$ cat src/rtl/lsu_mem_access_pkg.sv
// Shared types and encodings for the load/store memory-access stage.
package lsu_mem_access_pkg;

  localparam int unsigned DATA_W = 32;

  typedef enum logic [1:0] {
    LSU_ST_IDLE = 2'd0,
    LSU_ST_REQ  = 2'd1,
    LSU_ST_RESP = 2'd2,
    LSU_ST_DONE = 2'd3
  } lsu_state_e;

  localparam logic [2:0] MEM_CTRL_LB  = 3'b000;
  localparam logic [2:0] MEM_CTRL_LH  = 3'b001;
  localparam logic [2:0] MEM_CTRL_LW  = 3'b010;
  localparam logic [2:0] MEM_CTRL_LBU = 3'b100;
  localparam logic [2:0] MEM_CTRL_LHU = 3'b101;
  localparam logic [2:0] MEM_CTRL_SB  = MEM_CTRL_LB;
  localparam logic [2:0] MEM_CTRL_SH  = MEM_CTRL_LH;
  localparam logic [2:0] MEM_CTRL_SW  = MEM_CTRL_LW;

  typedef enum logic [1:0] {
    SZ_B = 2'd0,
    SZ_H = 2'd1,
    SZ_W = 2'd2
  } mem_size_e;

  // Store-side lane payload produced by the aligner.
  typedef struct packed {
    logic [3:0]        wstrb;
    logic [DATA_W-1:0] wdata;
    logic              misalign;
  } st_lane_t;

  // Access size for a func3 code; unknown codes behave as a word.
  function automatic mem_size_e mem_size(input logic [2:0] op);
    case (op)
      MEM_CTRL_LB, MEM_CTRL_LBU: mem_size = SZ_B;
      MEM_CTRL_LH, MEM_CTRL_LHU: mem_size = SZ_H;
      MEM_CTRL_LW:               mem_size = SZ_W;
      default:                   mem_size = SZ_W;
    endcase
  endfunction

endpackage

$ cat src/rtl/lsu_mem_access_align.sv
// Combinational lane steering: store strobes/data/misalign and load extraction/extension.
module lsu_mem_access_align
  import lsu_mem_access_pkg::*;
(
  input  logic [2:0]        st_op,
  input  logic [1:0]        st_lane,
  input  logic [DATA_W-1:0] st_data,
  output st_lane_t          st,
  input  logic [2:0]        ld_op,
  input  logic [1:0]        ld_lane,
  input  logic [DATA_W-1:0] ld_word,
  output logic [DATA_W-1:0] ld_data
);

  logic [DATA_W-1:0] ld_shift;
  logic              ld_signed;

  // Store direction; misalignment is judged on size alone, so loads reuse it.
  always_comb begin : store_lanes
    st = '0;
    case (st_op)
      MEM_CTRL_SB, MEM_CTRL_LBU: begin
        st.wstrb    = 4'b0001 << st_lane;
        st.wdata    = {4{st_data[7:0]}};
        st.misalign = 1'b0;
      end
      MEM_CTRL_SH, MEM_CTRL_LHU: begin
        st.wstrb    = 4'b0011 << st_lane;
        st.wdata    = {2{st_data[15:0]}};
        st.misalign = st_lane[0];
      end
      MEM_CTRL_SW: begin
        st.wstrb    = 4'b1111;
        st.wdata    = st_data;
        st.misalign = |st_lane;
      end
      default: begin
        st.wstrb    = 4'b1111;
        st.wdata    = st_data;
        st.misalign = |st_lane;
      end
    endcase
  end

  // Load direction: bring the addressed lane down to bit 0, then extend.
  always_comb begin : load_extract
    ld_shift  = ld_word >> {ld_lane, 3'b000};
    ld_signed = (ld_op == MEM_CTRL_LB) || (ld_op == MEM_CTRL_LH);
    case (mem_size(ld_op))
      SZ_B:    ld_data = ld_signed ? {{24{ld_shift[7]}}, ld_shift[7:0]}
                                   : {24'b0, ld_shift[7:0]};
      SZ_H:    ld_data = ld_signed ? {{16{ld_shift[15]}}, ld_shift[15:0]}
                                   : {16'b0, ld_shift[15:0]};
      default: ld_data = ld_shift;
    endcase
  end

endmodule

$ cat src/rtl/lsu_mem_access.sv
// Memory-access stage: one load/store per start over a valid/ready bus, with
// misalign detection, bus-error/timeout reporting and a busy stall.
module lsu_mem_access
  import lsu_mem_access_pkg::*;
#(
  parameter int unsigned ADDR_W      = 32,
  parameter int unsigned TIMEOUT_CYC = 255
) (
  input  logic              clk,
  input  logic              rst_n,
  input  logic              start,
  input  logic [2:0]        mem_op,
  input  logic              mem_wen,
  input  logic              mem_ren,
  input  logic [ADDR_W-1:0] addr,
  input  logic [DATA_W-1:0] wdata,
  output logic              busy,
  output logic              done,
  output logic [DATA_W-1:0] rdata,
  output logic              err_misalign,
  output logic              err_bus,
  output logic              bus_req_valid,
  input  logic              bus_req_ready,
  output logic [ADDR_W-1:0] bus_req_addr,
  output logic              bus_req_wen,
  output logic [DATA_W-1:0] bus_req_wdata,
  output logic [3:0]        bus_req_wstrb,
  input  logic              bus_rsp_valid,
  output logic              bus_rsp_ready,
  input  logic [DATA_W-1:0] bus_rsp_rdata,
  input  logic              bus_rsp_err
);

  localparam int unsigned CNT_W = (TIMEOUT_CYC < 2) ? 1 : $clog2(TIMEOUT_CYC + 1);

  lsu_state_e        state_q, state_d;
  logic [CNT_W-1:0]  cnt_q, cnt_d;
  logic [2:0]        op_q, op_d;
  logic [1:0]        lane_q, lane_d;
  logic              store_q, store_d;
  logic              busy_d, done_d, err_mis_d, err_bus_d;
  logic              req_valid_d, rsp_ready_d, req_wen_d;
  logic [DATA_W-1:0] rdata_d, req_wdata_d, ld_data;
  logic [ADDR_W-1:0] req_addr_d;
  logic [3:0]        req_wstrb_d;
  logic              timeout_hit;
  st_lane_t          st;

  lsu_mem_access_align u_align (
    .st_op   (mem_op),
    .st_lane (addr[1:0]),
    .st_data (wdata),
    .st      (st),
    .ld_op   (op_q),
    .ld_lane (lane_q),
    .ld_word (bus_rsp_rdata),
    .ld_data (ld_data)
  );

  assign timeout_hit = (TIMEOUT_CYC != 0) &&
                       ((32'(cnt_q) + 32'd1) == 32'(TIMEOUT_CYC));

  always_ff @(posedge clk or negedge rst_n) begin : state_reg
    if (!rst_n) begin
      state_q       <= LSU_ST_IDLE;
      cnt_q         <= '0;
      op_q          <= '0;
      lane_q        <= '0;
      store_q       <= 1'b0;
      busy          <= 1'b0;
      done          <= 1'b0;
      err_misalign  <= 1'b0;
      err_bus       <= 1'b0;
      rdata         <= '0;
      bus_req_valid <= 1'b0;
      bus_rsp_ready <= 1'b0;
      bus_req_addr  <= '0;
      bus_req_wen   <= 1'b0;
      bus_req_wdata <= '0;
      bus_req_wstrb <= '0;
    end else begin
      state_q       <= state_d;
      cnt_q         <= cnt_d;
      op_q          <= op_d;
      lane_q        <= lane_d;
      store_q       <= store_d;
      busy          <= busy_d;
      done          <= done_d;
      err_misalign  <= err_mis_d;
      err_bus       <= err_bus_d;
      rdata         <= rdata_d;
      bus_req_valid <= req_valid_d;
      bus_rsp_ready <= rsp_ready_d;
      bus_req_addr  <= req_addr_d;
      bus_req_wen   <= req_wen_d;
      bus_req_wdata <= req_wdata_d;
      bus_req_wstrb <= req_wstrb_d;
    end
  end

  // Next state plus the next value of every registered output.
  always_comb begin : next_logic
    state_d     = state_q;
    cnt_d       = cnt_q;
    op_d        = op_q;
    lane_d      = lane_q;
    store_d     = store_q;
    err_mis_d   = 1'b0;
    err_bus_d   = 1'b0;
    rdata_d     = rdata;
    req_addr_d  = bus_req_addr;
    req_wen_d   = bus_req_wen;
    req_wdata_d = bus_req_wdata;
    req_wstrb_d = bus_req_wstrb;

    case (state_q)
      LSU_ST_IDLE: begin
        if (start && (mem_wen || mem_ren)) begin
          op_d        = mem_op;
          lane_d      = addr[1:0];
          store_d     = mem_wen;
          req_addr_d  = {addr[ADDR_W-1:2], 2'b00};
          req_wen_d   = mem_wen;
          req_wdata_d = mem_wen ? st.wdata : '0;
          req_wstrb_d = mem_wen ? st.wstrb : 4'b0000;
          if (st.misalign) begin
            state_d   = LSU_ST_DONE;
            err_mis_d = 1'b1;
          end else begin
            state_d = LSU_ST_REQ;
          end
        end
      end
      LSU_ST_REQ: begin
        if (bus_req_valid && bus_req_ready) begin
          state_d = LSU_ST_RESP;
        end else if (timeout_hit) begin
          state_d   = LSU_ST_DONE;
          err_bus_d = 1'b1;
        end else begin
          cnt_d = cnt_q + CNT_W'(1);
        end
      end
      LSU_ST_RESP: begin
        if (bus_rsp_valid) begin
          state_d   = LSU_ST_DONE;
          err_bus_d = bus_rsp_err;
          if (!store_q && !bus_rsp_err) rdata_d = ld_data;
        end else if (timeout_hit) begin
          state_d   = LSU_ST_DONE;
          err_bus_d = 1'b1;
        end else begin
          cnt_d = cnt_q + CNT_W'(1);
        end
      end
      LSU_ST_DONE: state_d = LSU_ST_IDLE;
      default:     state_d = LSU_ST_IDLE;
    endcase

    if (state_d != state_q) cnt_d = '0;

    busy_d      = (state_d != LSU_ST_IDLE);
    done_d      = (state_d == LSU_ST_DONE);
    req_valid_d = (state_d == LSU_ST_REQ);
    rsp_ready_d = (state_d == LSU_ST_RESP);
  end

endmodule
$ cat config.mk
export PLATFORM = asap7
export DESIGN_NAME = lsu_mem_access
export DESIGN_NICKNAME = d
export VERILOG_FILES = /design/src/rtl/lsu_mem_access_pkg.sv /design/src/rtl/lsu_mem_access_align.sv /design/src/rtl/lsu_mem_access.sv
export SDC_FILE = /design/constraint.sdc
export NUM_CORES = 1
export LEC_CHECK = 0
export BUFFER_PORTS_ARGS = -buffer_cell BUFx2_ASAP7_75t_R
export CAP_MARGIN = 30
export CORE_MARGIN = 1.5
export CORE_UTILIZATION = 54
export CORNER = TC
export DETAILED_ROUTE_END_ITERATION = 16
export PLACE_DENSITY = 0.81
export SYNTH_ARGS = -nofsm -noshare
export SYNTH_HDL_FRONTEND = slang
export SYNTH_HIERARCHICAL = 1
export SYNTH_MINIMUM_KEEP_SIZE = 0
export SYNTH_SLANG_ARGS = --single-unit
$ cat constraint.sdc
# times in ps, capacitances in fF
create_clock -name clk -period 341 [get_ports clk]
set_input_delay 68.2 -clock clk [delete_from_list [all_inputs] [get_ports clk]]
set_output_delay 68.2 -clock clk [all_outputs]
set_load 3 [all_outputs]
==> results, run 1 <==
- The flow ran to the end, and the final reports show no timing, DRC or antenna violations.
- In this run the count of I/O pins placed on the die edge is 214.
- The number of gates resized after CTS is 0.
- Across the VDD grid, the largest voltage drop is 5.173 mV.
- The die is 16.27 um tall.
- The top fanout value on the critical path is 63.
- The final-report hold violation count is 0.
- The start-to-end type of the worst setup path is register to register.
- The largest single stage delay on the critical path is 79 ps.
- The floorplan step defined a die boundary enclosing 264.6 sq um.
- The fraction of final layout cells sized beyond drive strength 1 is 37.20%.
- CTS built an H-tree with a depth of 4.
- The synthesized design contains 120 register bits.
- The per-cell via count in the routed design is 6.642.
- TritonCTS built the clock tree.
- The highest clock rate is 3.314 GHz.
- The worst path uses 88.48% of the clock period.
- The kind of start point of the critical path is a register.
- The tightest min-delay check is of the input pin to async pin type.
- The maximum clock insertion buffer count is 2.
- The required time at the endpoint of the critical path is 415 ps.
- In the routed design, unresolved DRC markers number 0.
- After legalization and detailed placement, the total HPWL measured 1709 um.
- The average cell area after synthesis is 0.1324 sq um.
- From left edge to right edge, the die measures 16.27 um.
- The cell area power density is 20530 nW/um^2.
- Setup violations remaining at the end of the flow were counted as 0.
- The time the final worst path needs with I/O delays and setup is 301.7 ps.
- The number of search-and-repair iterations in the first detailed-routing pass is 4.
- The setup check on the worst reg-to-reg path leaves a slack of 39 ps.
- After synthesis, the netlist uses 33 different library cells.
- Port buffering added 211 buffers.
- The number of pins with negative max-slew slack in the final report came to 0.
- Data on the critical path arrives at its endpoint at 376 ps.
- The gate count of the mapped netlist is 718.
- Of the synthesized area, sequential elements account for 47.87%.
- After routing, the total negative slack on setup checks comes to 0 ps.
- After synthesis the cells add up to 95.03 sq um.
- The core box area is 171.5 sq um.
- After synthesis, the largest family of logic cells by area is compound AO/OA/AOI/OAI gates.
- The kind of cell with the highest combined delay along the critical path is flip-flops.
- The final layout contains routed wiring with a total length of 2271 um.
- Summing the areas of all xor and xnor instances in the mapped netlist gives 0.6751% of the synthesized area.
- The flip-flop and latch area is 45.49 sq um.
- The length of routed M3 wiring is 1046 um.
- At the end of routability-driven placement, the weighted congestion stood at 0.5921.
- The count of filler cells inserted in the layout is 966.
- Summing the areas of all and, or, nand and nor instances in the mapped netlist gives 16.16% of the synthesized area.
- The critical path contains buffers and inverters numbering 2 combined.
- The source of the worst register-to-register timing path is state_q[1].
- The nature of the critical path endpoint is a register.
- The worst-margin pin slew is 159.4 ps.
- The detail route stage leaves a number of antenna-violating nets equal to 0.
- The post-layout instance count excluding filler cells is 1139.
- The count of cells along the worst register-to-register path is 5.
- Setup repair after global routing left no endpoint under its margin.
- For this run the aggregate overflow at the end of global routing stands at 0.
- The final-stage net count is 1137.
- In the final layout, the multi-input gates occupy 39.53 sq um.
- The first global-routing pass estimated 3528 um of wire.
- Once the floorplan was initialized, standard cells occupied 55.42% of the core.
- Yosys printed 33 warnings.
- The post-detailed-route wirelength per cell is 1.994 um.
- Detailed routing inserted a total of 7565 vias.
- The via count of the first global-routing pass came to 6992.
- The leakage component of the power is 82.83 nW.
- The largest clock skew in the final design is 5.425 ps.
- Entering global routing, the biggest net connects 75 pins.
- The CTS clock-pin slew for the worst setup and hold paths is 16 ps.
- The overall routing resource usage is 10.34%.
- Hold timing on the final database bottoms out at a slack of 5.129 ps.
- The number of placement rows is 48.
- The post-synthesis compound-gate area fraction is 24.76%.
- After detailed placement, the design holds a cell count of 1106.
- After the first detailed-routing iteration, the DRC count stood at 208.
- In this run the critical register-to-register path is captured at rdata[4].
- The total routed wire length on the M2 layer is 779 um.
- The number of antenna repair diodes is 0.
- The count of clock tree sinks is 120.
- The count of maximum capacitance violations is 0.
- The signal on the critical path passes through INVx1 > AND5x1 > BUFx6f > NOR2x1 > AO21x1.
- The worst slew margin relative to its limit is 50.19%.
- From synthesis to final layout, the design area changed by 27.28%.
- After Yosys synthesis, full adders, half adders and majority gates account for 0% of the synthesized area.
- Buffers inserted during clock tree synthesis total 17.
- The critical-path cell with the highest stage delay is DFFASRHQNx1_ASAP7_75t_R.
- The length of routed M4 wiring is 317 um.
- The clock latency at the later pin of the worst-skew pair is 83 ps.
- The clock tree root driver cell is BUFx4_ASAP7_75t_R.
==> cell usage in the layout (no fill, tap or decap) <==
cell type                count
INVx3_ASAP7_75t_R            3
AND5x1_ASAP7_75t_R           1
BUFx2_ASAP7_75t_R          213
DFFASRHQNx1_ASAP7_75t_R    120
OR4x1_ASAP7_75t_R            1
AND2x2_ASAP7_75t_R          97
INVx4_ASAP7_75t_R            5
XOR2x2_ASAP7_75t_R           2
BUFx10_ASAP7_75t_R          19
INVx5_ASAP7_75t_R            2
AO32x1_ASAP7_75t_R          37
OAI21x1_ASAP7_75t_R          5
BUFx4_ASAP7_75t_R            1
OR2x2_ASAP7_75t_R            3
AO221x1_ASAP7_75t_R         14
NAND2x2_ASAP7_75t_R          1
NAND2x1_ASAP7_75t_R          5
OA211x2_ASAP7_75t_R          1
AND3x1_ASAP7_75t_R          18
BUFx8_ASAP7_75t_R            2
TIEHIx1_ASAP7_75t_R        120
AND2x4_ASAP7_75t_R           1
AOI211x1_ASAP7_75t_R         2
AOI21x1_ASAP7_75t_R          3
OR5x1_ASAP7_75t_R            2
BUFx3_ASAP7_75t_R           15
XNOR2x2_ASAP7_75t_R          2
OA21x2_ASAP7_75t_R          13
INVx1_ASAP7_75t_R          126
BUFx6f_ASAP7_75t_R           1
AO221x2_ASAP7_75t_R          3
AO21x1_ASAP7_75t_R         157
OR3x1_ASAP7_75t_R            6
INVx2_ASAP7_75t_R            2
TIELOx1_ASAP7_75t_R          2
NOR2x1_ASAP7_75t_R          36
OR2x6_ASAP7_75t_R            1
AO211x2_ASAP7_75t_R          1
==> metal layers <==
metal	vias up	global-route usage (%)
M1	2864	-
M2	3990	22.20
M3	577	19.55
M4	132	5.365
M5	2	3.894
M6	0	0
M7	-	0
==> where the power goes <==
| part | switching (mW) | leakage (nW) | internal [mW] |
|---|---|---|---|
| logic | 0.687 | 55.5 | 0.574 |
| registers | 0.0909 | 20.2 | 0.686 |
| clock network | 0.179 | 7.15 | 0.266 |
==> logic make-up after synthesis <==
logic type / count (synthesis)
other cells: 2
compound gates: 236
xor+xnor: 4
flops: 120
buf+inv: 184
simple gates: 172
==> state kept, by name, indices dropped and copies added, names as in the netlist <==
| name | flops |
|---|---|
| bus_rsp_ready | 1 |
| bus_req_wstrb | 4 |
| lane_q | 2 |
| err_misalign | 1 |
| state_q | 2 |
| done | 1 |
| bus_req_wen | 1 |
| bus_req_addr | 30 |
| err_bus | 1 |
| bus_req_wdata | 32 |
| busy | 1 |
| op_q | 3 |
| bus_req_valid | 1 |
| rdata | 32 |
| cnt_q | 8 |
==> worst max-delay path by stage <==
stage	start	endpoint	slack, ps	cells after the start
after floorplan	mem_op[1]	busy	35	9
after global placement	state_q[0]	busy	53	7
after detailed placement	lane_q[1]	rdata[29]	46	6
after CTS	lane_q[1]	rdata[29]	43	6
after global routing	lane_q[1]	rdata[30]	26	7
final	state_q[1]	rdata[4]	39	5
==> cell usage after synthesis (all sizes together) <==
cell | number | area share (%)
AND2 | 98 | 9.1
AND3 | 18 | 1.7
AND5 | 1 | 0.12
AO21 | 157 | 14
AO211 | 1 | 0.25
AO221 | 17 | 2.7
AO32 | 37 | 4.5
AOI21 | 3 | 0.37
AOI211 | 2 | 0.37
BUF | 55 | 4.4
DFFASRHQN | 120 | 48
INV | 129 | 6.0
NAND2 | 6 | 0.61
NOR2 | 36 | 3.3
OA21 | 13 | 1.4
OA211 | 1 | 0.12
OAI21 | 5 | 0.61
OR2 | 4 | 0.46
OR3 | 6 | 0.55
OR4 | 1 | 0.11
OR5 | 2 | 0.25
TIEHI | 1 | 0.046
TIELO | 1 | 0.046
XNOR2 | 2 | 0.34
XOR2 | 2 | 0.34
==> metrics by stage <==
step | area, sq um | utilization, % | power (mW) | setup WS, ps
floorplan | 100.3 | - | 1.732 | 34.62
global placement | 115.8 | 67.56 | 2.038 | 53.11
detailed placement | 115.8 | 67.56 | 2.048 | 45.84
CTS | 121.0 | 70.54 | 2.494 | 42.98
global route | 121.0 | 70.54 | 2.575 | 26.03
finish | 121.0 | 70.54 | 2.483 | 39.28
==> timing repair <==
action	CTS	global route
hold buffers	1	0
hold endpoints to repair	26	0
setup buffers	0	0
==> final cells by class <==
class,count,share of cell area [%]
Tap cell,96,2.314
Clock buffer,23,3.532
Sequential cell,120,37.61
Tie cell,122,4.412
Inverter,129,4.725
Timing Repair Buffer,228,14.09
Multi-Input combinational cell,412,32.68
Clock inverter,9,0.6389
(Power assumes the default switching activity.)
==> run 2, diff against run 1 <==
--- a/config.mk
+++ b/config.mk
@@ -7,7 +7,7 @@
 export LEC_CHECK = 0
 export BUFFER_PORTS_ARGS = -buffer_cell BUFx2_ASAP7_75t_R
 export CAP_MARGIN = 30
-export CORE_MARGIN = 1.5
+export CORE_MARGIN = 2
 export CORE_UTILIZATION = 54
 export CORNER = TC
 export DETAILED_ROUTE_END_ITERATION = 16
==> run 2 against run 1 <==
  * Non-clock buffer count is 2 higher
  * Combinational power hardly changed
  * Register-to-register slack better by 4 ps
  * Routed wire length is 5.3% higher
  * Sequential power is 0.5% lower
  * Critical path depth is 2 higher
  * First-iteration DRC count is 10% higher
  * Utilization is 0.66 points higher
  * Clock skew is 0.40 ps lower
  * Clock power is 3% higher
  * Via count is 0.11% higher
==> results, run 2 (synthesized netlist as in run 1, its figures left out) <==
- The run finished with clean final reports.
- The kind of start point of the critical path is a register.
- The total overflow left after global routing is 0.
- Of the total power, combinational logic draws 50.8%.
- In this run the count of I/O pins placed on the die edge is 214.
- Entering global routing, the biggest net connects 64 pins.
- The floorplan die width is 17.27 um.
- The switching share of power is 38.91%.
- The number of port buffers is 211.
- Global routing used 9.620% of the available tracks.
- The via count of the first global-routing pass is 7059.
- The length of routed M4 wiring is 389 um.
- In this run the worst setup path terminates at cnt_q[4].
- In this run, post-CTS repair resized a total of 0 instances.
- The first detailed-routing pass ran for 4 iterations.
- The antenna violation net count after detailed routing is 0.
- The clock reaches the later pin of the worst-skew pair after 83 ps.
- Once placement completed, the tool counted placed cells totaling 1109.
- For this block, the via count after detailed routing is 7573.
- The required time at the endpoint of the critical path is 403 ps.
- The clock passes through at most 2 buffers.
- The congestion estimate from routability-driven global placement came to 0.5922.
- The total detailed-routing wirelength is 2391 um.
- The class of the tightest hold or removal check is input pin to async pin.
- The tree is rooted in a BUFx4_ASAP7_75t_R.
- The reg-to-reg critical path endpoint is cnt_q[4].
- The number of placement rows is 48.
- In the final routing, the length of wire on M2 measures 770 um.
- The start-to-end type of the worst setup path is register to register.
- The first global-routing pass estimated 3718 um of wire.
- The worst register-to-register path has a depth of 7.
- For this run, the post-layout net count is 1139.
- 0 antenna diodes ended up in the layout.
- The post-detailed-route wirelength per cell is 2.096 um.
- The count of clock tree sinks is 120.
- In the final layout, the registers with the most flip-flops are bus_req_wdata x32, rdata x32, bus_req_addr x30.
- CTS built an H-tree with a depth of 4.
- The buffers inserted during post-CTS setup optimization is 0.
- For the pin with the worst max-slew slack, the measured transition is 218.1 ps.
- The worst-case IR drop observed on VDD is 6.620 mV.
- The nature of the critical path endpoint is a register.
- Hold repair after CTS inserted 0 buffers.
- The number of pins with negative max-slew slack in the final report is 0.
- The most critical setup path has its startpoint at state_q[1].
- The area growth from synthesis to layout is 27.94%.
- The number of buffers created by CTS is 17.
- The final HPWL from detailed placement is 1858 um.
- The violation count after the first detailed-routing iteration is 229.
- The internal power summed over all cells is 1.532 mW.
- In this run the critical register-to-register path is launched from state_q[1].
- The post-layout instance count excluding filler cells is 1141.
- The highest clock rate is 3.362 GHz.
- The cell area power density is 20620 nW/um^2.
- The leakage component of the power is 83.52 nW.
- Setup repair after global routing left no endpoint under its margin.
- The analysis attributes to net switching a power of 975.7 uW.
- In the layout the commonest cells are BUFx2_ASAP7_75t_R, AO21x1_ASAP7_75t_R, INVx1_ASAP7_75t_R, DFFASRHQNx1_ASAP7_75t_R, TIEHIx1_ASAP7_75t_R.
- Across all hold checks on the routed design, the worst slack comes to 0.4727 ps.
- Setup violations remaining at the end of the flow were counted as 0.
- The most frequent standard cell in the layout excluding fill and tap cells is BUFx2_ASAP7_75t_R.
- In the final layout, the share of cells above drive strength 1 is 37.32%.
- After clock tree synthesis, the clock-pin slew on the worst setup and hold paths is 15 ps.
- Across the routed clock network, the largest skew measured is 5.027 ps.
- In this run the register-to-register setup slack is 44 ps.
- Dividing the final minimum period by the clock period gives 87.22%.
- The time the final worst path needs with I/O delays and setup is 297.4 ps.
- The length of routed M3 wiring is 1077 um.
- The vertical die dimension is 17.27 um.
- The area enclosed by the die boundary is 298.1 sq um.
- The count of maximum capacitance violations is 0.
- The initial utilization of the core area, before any placement, comes to 55.65%.
- The core region is 170.8 sq um.
- Registers are responsible for 30.8% of the overall power.
- The overall power is 2.507 mW.
- The number of remaining DRC errors is 0.
- The CTS tree is built.
- The top fanout value on the critical path is 17.
- The final-report hold violation count is 0.
- The data arrival time of the worst path is 359 ps.
- Per report_power, the clock group accounts for 18.4% of the total.
- The per-cell via count in the routed design is 6.637.
- The worst slew margin relative to its limit is 31.83%.
- The final sum of negative setup slack is 0 ps.
run 2: critical path: stages (launching register included):
cell	delay (ps)
DFFASRHQNx1_ASAP7_75t_R	78
AND3x1_ASAP7_75t_R	33
OA21x2_ASAP7_75t_R	28
BUFx3_ASAP7_75t_R	33
AO21x1_ASAP7_75t_R	29
OAI21x1_ASAP7_75t_R	12
OA21x2_ASAP7_75t_R	33
AND3x1_ASAP7_75t_R	29
run 2: final cells by class:
class / count / area [sq um]
tie cells: 122 / 5.336
clock buffers: 22 / 4.199
flip-flops and latches: 120 / 45.49
inverters: 129 / 5.715
clock inverters: 10 / 1.225
well taps: 96 / 2.799
repair buffers: 230 / 17.29
fillers: 956 / 49.18
multi-input cells: 412 / 39.53
run 2: how the worst min path moves through the flow:
stage	from	to	slack (ps)	cells after the start
after detailed placement	bus_req_wdata[6]	bus_req_wdata[6]	68	2
after global routing	rst_n	bus_req_addr[31]	0.5	1
after floorplan	rst_n	bus_req_addr[10]	47	0
after CTS	bus_rsp_err	err_bus	8	3
final	rst_n	rdata[11]	0.5	1
after global placement	bus_req_wdata[6]	bus_req_wdata[6]	68	2
run 2: power by group through the flow:
stage	Combinational (mW)	Clock, mW	Sequential [mW]
4_1_cts	1.28	0.463	0.774
6_report	1.27	0.460	0.773
3_5_place_dp	1.28	0	0.783
3_3_place_gp	1.27	0	0.778
2_1_floorplan	0.960	0	0.772
5_1_grt	1.34	0.480	0.783
run 2: layer usage:
metal,part of all wire (%),vias to the layer above,track usage (%)
M5,6.4,0,4.056
M2,32,3975,19.62
M4,16,128,6.274
M6,0,0,0
M3,45,602,17.73
M7,0,-,0
M1,-,2868,-
run 2: through the flow:
| stage | instance area [sq um] | worst slack [ps] | util, % |
|---|---|---|---|
| after global placement | 116.2 | 47.91 | 68.02 |
| after global routing | 121.6 | 34.31 | 71.20 |
| final | 121.6 | 43.58 | 71.20 |
| after floorplan | 100.3 | 34.62 | - |
| after CTS | 121.6 | 42.94 | 71.20 |
| after detailed placement | 116.2 | 45.27 | 68.02 |
==> run 3, diff against run 2 <==
--- a/config.mk
+++ b/config.mk
@@ -5,7 +5,7 @@
 export SDC_FILE = /design/constraint.sdc
 export NUM_CORES = 1
 export LEC_CHECK = 0
-export BUFFER_PORTS_ARGS = -buffer_cell BUFx2_ASAP7_75t_R
+export BUFFER_PORTS_ARGS = -buffer_cell BUFx3_ASAP7_75t_R
 export CAP_MARGIN = 30
 export CORE_MARGIN = 2
 export CORE_UTILIZATION = 54
==> run 3 against run 2 <==
  * Worst hold slack improved by 5.7 ps
  * Sequential share of layout area decreased by 0.71 points
  * Maximum frequency decreased by 0.95%
  * Cell area increased by 1.9%
  * Non-clock buffer count decreased by 2
  * Critical path depth decreased by 2
  * Combinational power increased by 6%
  * Sequential cell count unchanged
  * Critical path type unchanged
  * Largest power group unchanged
  * Highest routed layer unchanged
==> results, run 3 (synthesized netlist as in run 1, its figures left out) <==
- For this configuration, the core starts out at a cell density of 55.65%.
- Once routing completed, OpenROAD measured the worst setup slack at 40.73 ps.
- The filler cells instantiated in the layout total 990.
- The clock reaches the later pin of the worst-skew pair after 83 ps.
- The worst hold path passes through 3 cells.
- With fillers left out, the area of the finished cells amounts to 123.9 sq um.
- Excluding fillers, the count of instances in the completed layout stands at 1139.
- By startpoint and endpoint, the worst setup path is classified as register to register.
- The core box area is 170.8 sq um.
- The final sum of negative setup slack is 0 ps.
- The worst-case hold path end point is err_bus.
- The number of gates resized after CTS is 0.
- The combined area of the multi-input logic cells is 39.53 sq um.
- In this run the most critical hold path is launched from bus_rsp_err.
- The number of antenna repair diodes is 0.
- STA puts the critical path data arrival time at 375 ps.
- The time the final worst path needs with I/O delays and setup is 300.3 ps.
- STA classifies the critical path endpoint as a register.
- Setup repair after global routing left no endpoint under its margin.
- In this run the cell area measured after placement is 119.0 sq um.
- The placed cell count is 1106.
- STA puts the critical path data required time at 416 ps.
- The number of pins with negative max-slew slack in the final report is 0.
- The overall routing resource usage is 9.692%.
- Of the available clock period, the critical path in the final layout requires 88.05%.
- The run finished with clean final reports.
- The number of buffers created by CTS is 17.
- In this run the tool buffered the top-level ports with 211 buffer cells.
- The pre-antenna-repair detailed-routing pass consisted of 4 iterations.
- The clock passes through at most 2 buffers.
- STA classifies the critical path startpoint as a register.
- The tightest min-delay check is of the input pin to register type.
- In this run, the number of DRC markers left after iteration 0 of detailed routing was 282.
- The top cell types in the final layout, fill and taps aside, are BUFx3_ASAP7_75t_R, AO21x1_ASAP7_75t_R, INVx1_ASAP7_75t_R, DFFASRHQNx1_ASAP7_75t_R, TIEHIx1_ASAP7_75t_R.
- The count of nets left with antenna violations once routing finished came out at 0.
- The first global-routing pass estimated 3710 um of wire.
- The per-cell via count in the routed design is 6.680.
- The largest clock skew in the final design is 4.803 ps.
- For this design, the sink count on the clock tree is 120.
- The number of hold buffers added after CTS is 0.
- In the routed design, unresolved DRC markers number 0.
- In this run the count of I/O pins placed on the die edge is 214.
- Timing would allow up to 3.330 GHz.
- The flip-flop and latch area is 45.49 sq um.
- In the final layout, the share of cells above drive strength 1 is 37.20%.
- The largest registers in the layout are bus_req_wdata x32, rdata x32, bus_req_addr x30.
- The top fanout value on the critical path is 63.
- The reg-to-reg critical path endpoint is rdata[7].
- For the worst flop-to-flop path, the logic depth is 5.
- The sum of overflow across all layers after global routing is 0.
- The CTS tree is built.
- Routability-driven placement finished with a final weighted congestion of 0.5786.
- The worst pin sits at a relative slew slack of 52.12%.
- Compared with the post-synthesis result, the final layout area differs by 30.42%.
- Across all hold checks on the routed design, the worst slack comes to 6.170 ps.
- Wires add up to 2424 um.
- The wire-length estimate of the detail-placed layout is 1850 um.
- Setup violations remaining at the end of the flow were counted as 0.
- The count of maximum capacitance violations is 0.
- Buffers added to address setup during post-CTS repair amount to 0.
- The area enclosed by the die boundary is 298.1 sq um.
- The H-tree was split into 4 levels.
- The final-report hold violation count is 0.
- The final-stage net count is 1137.
- From bottom edge to top edge, the die measures 17.27 um.
- The routed layout has 7609 vias.
- For the pin with the worst max-slew slack, the measured transition is 153.2 ps.
- The leakage component of the power is 90.33 nW.
- Entering global routing, the biggest net connects 73 pins.
- The setup slack after placement is 47.87 ps.
- The cell area power density is 20650 nW/um^2.
- The number of placement rows is 48.
- The source of the worst register-to-register timing path is state_q[1].
- The library cell used most frequently in the layout, excluding fill and tap cells, is BUFx3_ASAP7_75t_R.
- The peak supply drop is 5.575 mV.
- After detailed routing, the average wire length per cell comes to 2.128 um.
- The via count of the first global-routing pass is 6933.
- The floorplan step set the die width to 17.27 um.
- The clock tree root driver cell is BUFx4_ASAP7_75t_R.
- The reg-to-reg setup timing slack is 41 ps.
- After clock tree synthesis, the clock-pin slew on the worst setup and hold paths is 14 ps.
[run 3: cell type report]
cell class / count / area share [%]
clock inverters: 9 / 0.6587
multi-input cells: 412 / 31.89
repair buffers: 228 / 16.32
flip-flops and latches: 120 / 36.70
tie cells: 122 / 4.305
well taps: 96 / 2.259
clock buffers: 23 / 3.258
inverters: 129 / 4.611
[run 3: worst max path at each step]
stage	startpoint	end	slack (ps)	depth (start not counted)
global placement	state_q[0]	busy	53	7
CTS	state_q[0]	busy	43	7
floorplan	mem_op[1]	busy	35	9
global route	lane_q[1]	rdata[29]	37	7
detailed placement	state_q[0]	busy	48	7
finish	state_q[1]	rdata[7]	41	5
[run 3: worst max-delay path: stages (launching register included)]
cell,delay [ps]
DFFASRHQNx1_ASAP7_75t_R,79
INVx1_ASAP7_75t_R,33
AND5x1_ASAP7_75t_R,46
BUFx6f_ASAP7_75t_R,39
NOR2x1_ASAP7_75t_R,25
AO21x1_ASAP7_75t_R,28
[run 3: per-layer routing]
layer	track usage (%)	wire length [um]	vias to the layer above
M7	0	0	-
M6	0	0	0
M5	4.378	166	0
M4	5.924	387	147
M3	17.37	1060	653
M2	20.47	810	3945
M1	-	-	2864
[run 3: power breakdown]
part	switching (mW)	internal [mW]	leakage (nW)	total, mW
sequential	0.0900	0.686	20.2	0.776
clock	0.180	0.251	6.82	0.431
combinational	0.703	0.650	63.3	1.35
[run 3: per-stage QoR]
step                      power [mW]  utilization (%)
after floorplan                1.732                -
after detailed placement       2.142            69.70
after global routing           2.655            72.58
final                          2.560            72.58
after CTS                      2.572            72.54
after global placement         2.130            69.70
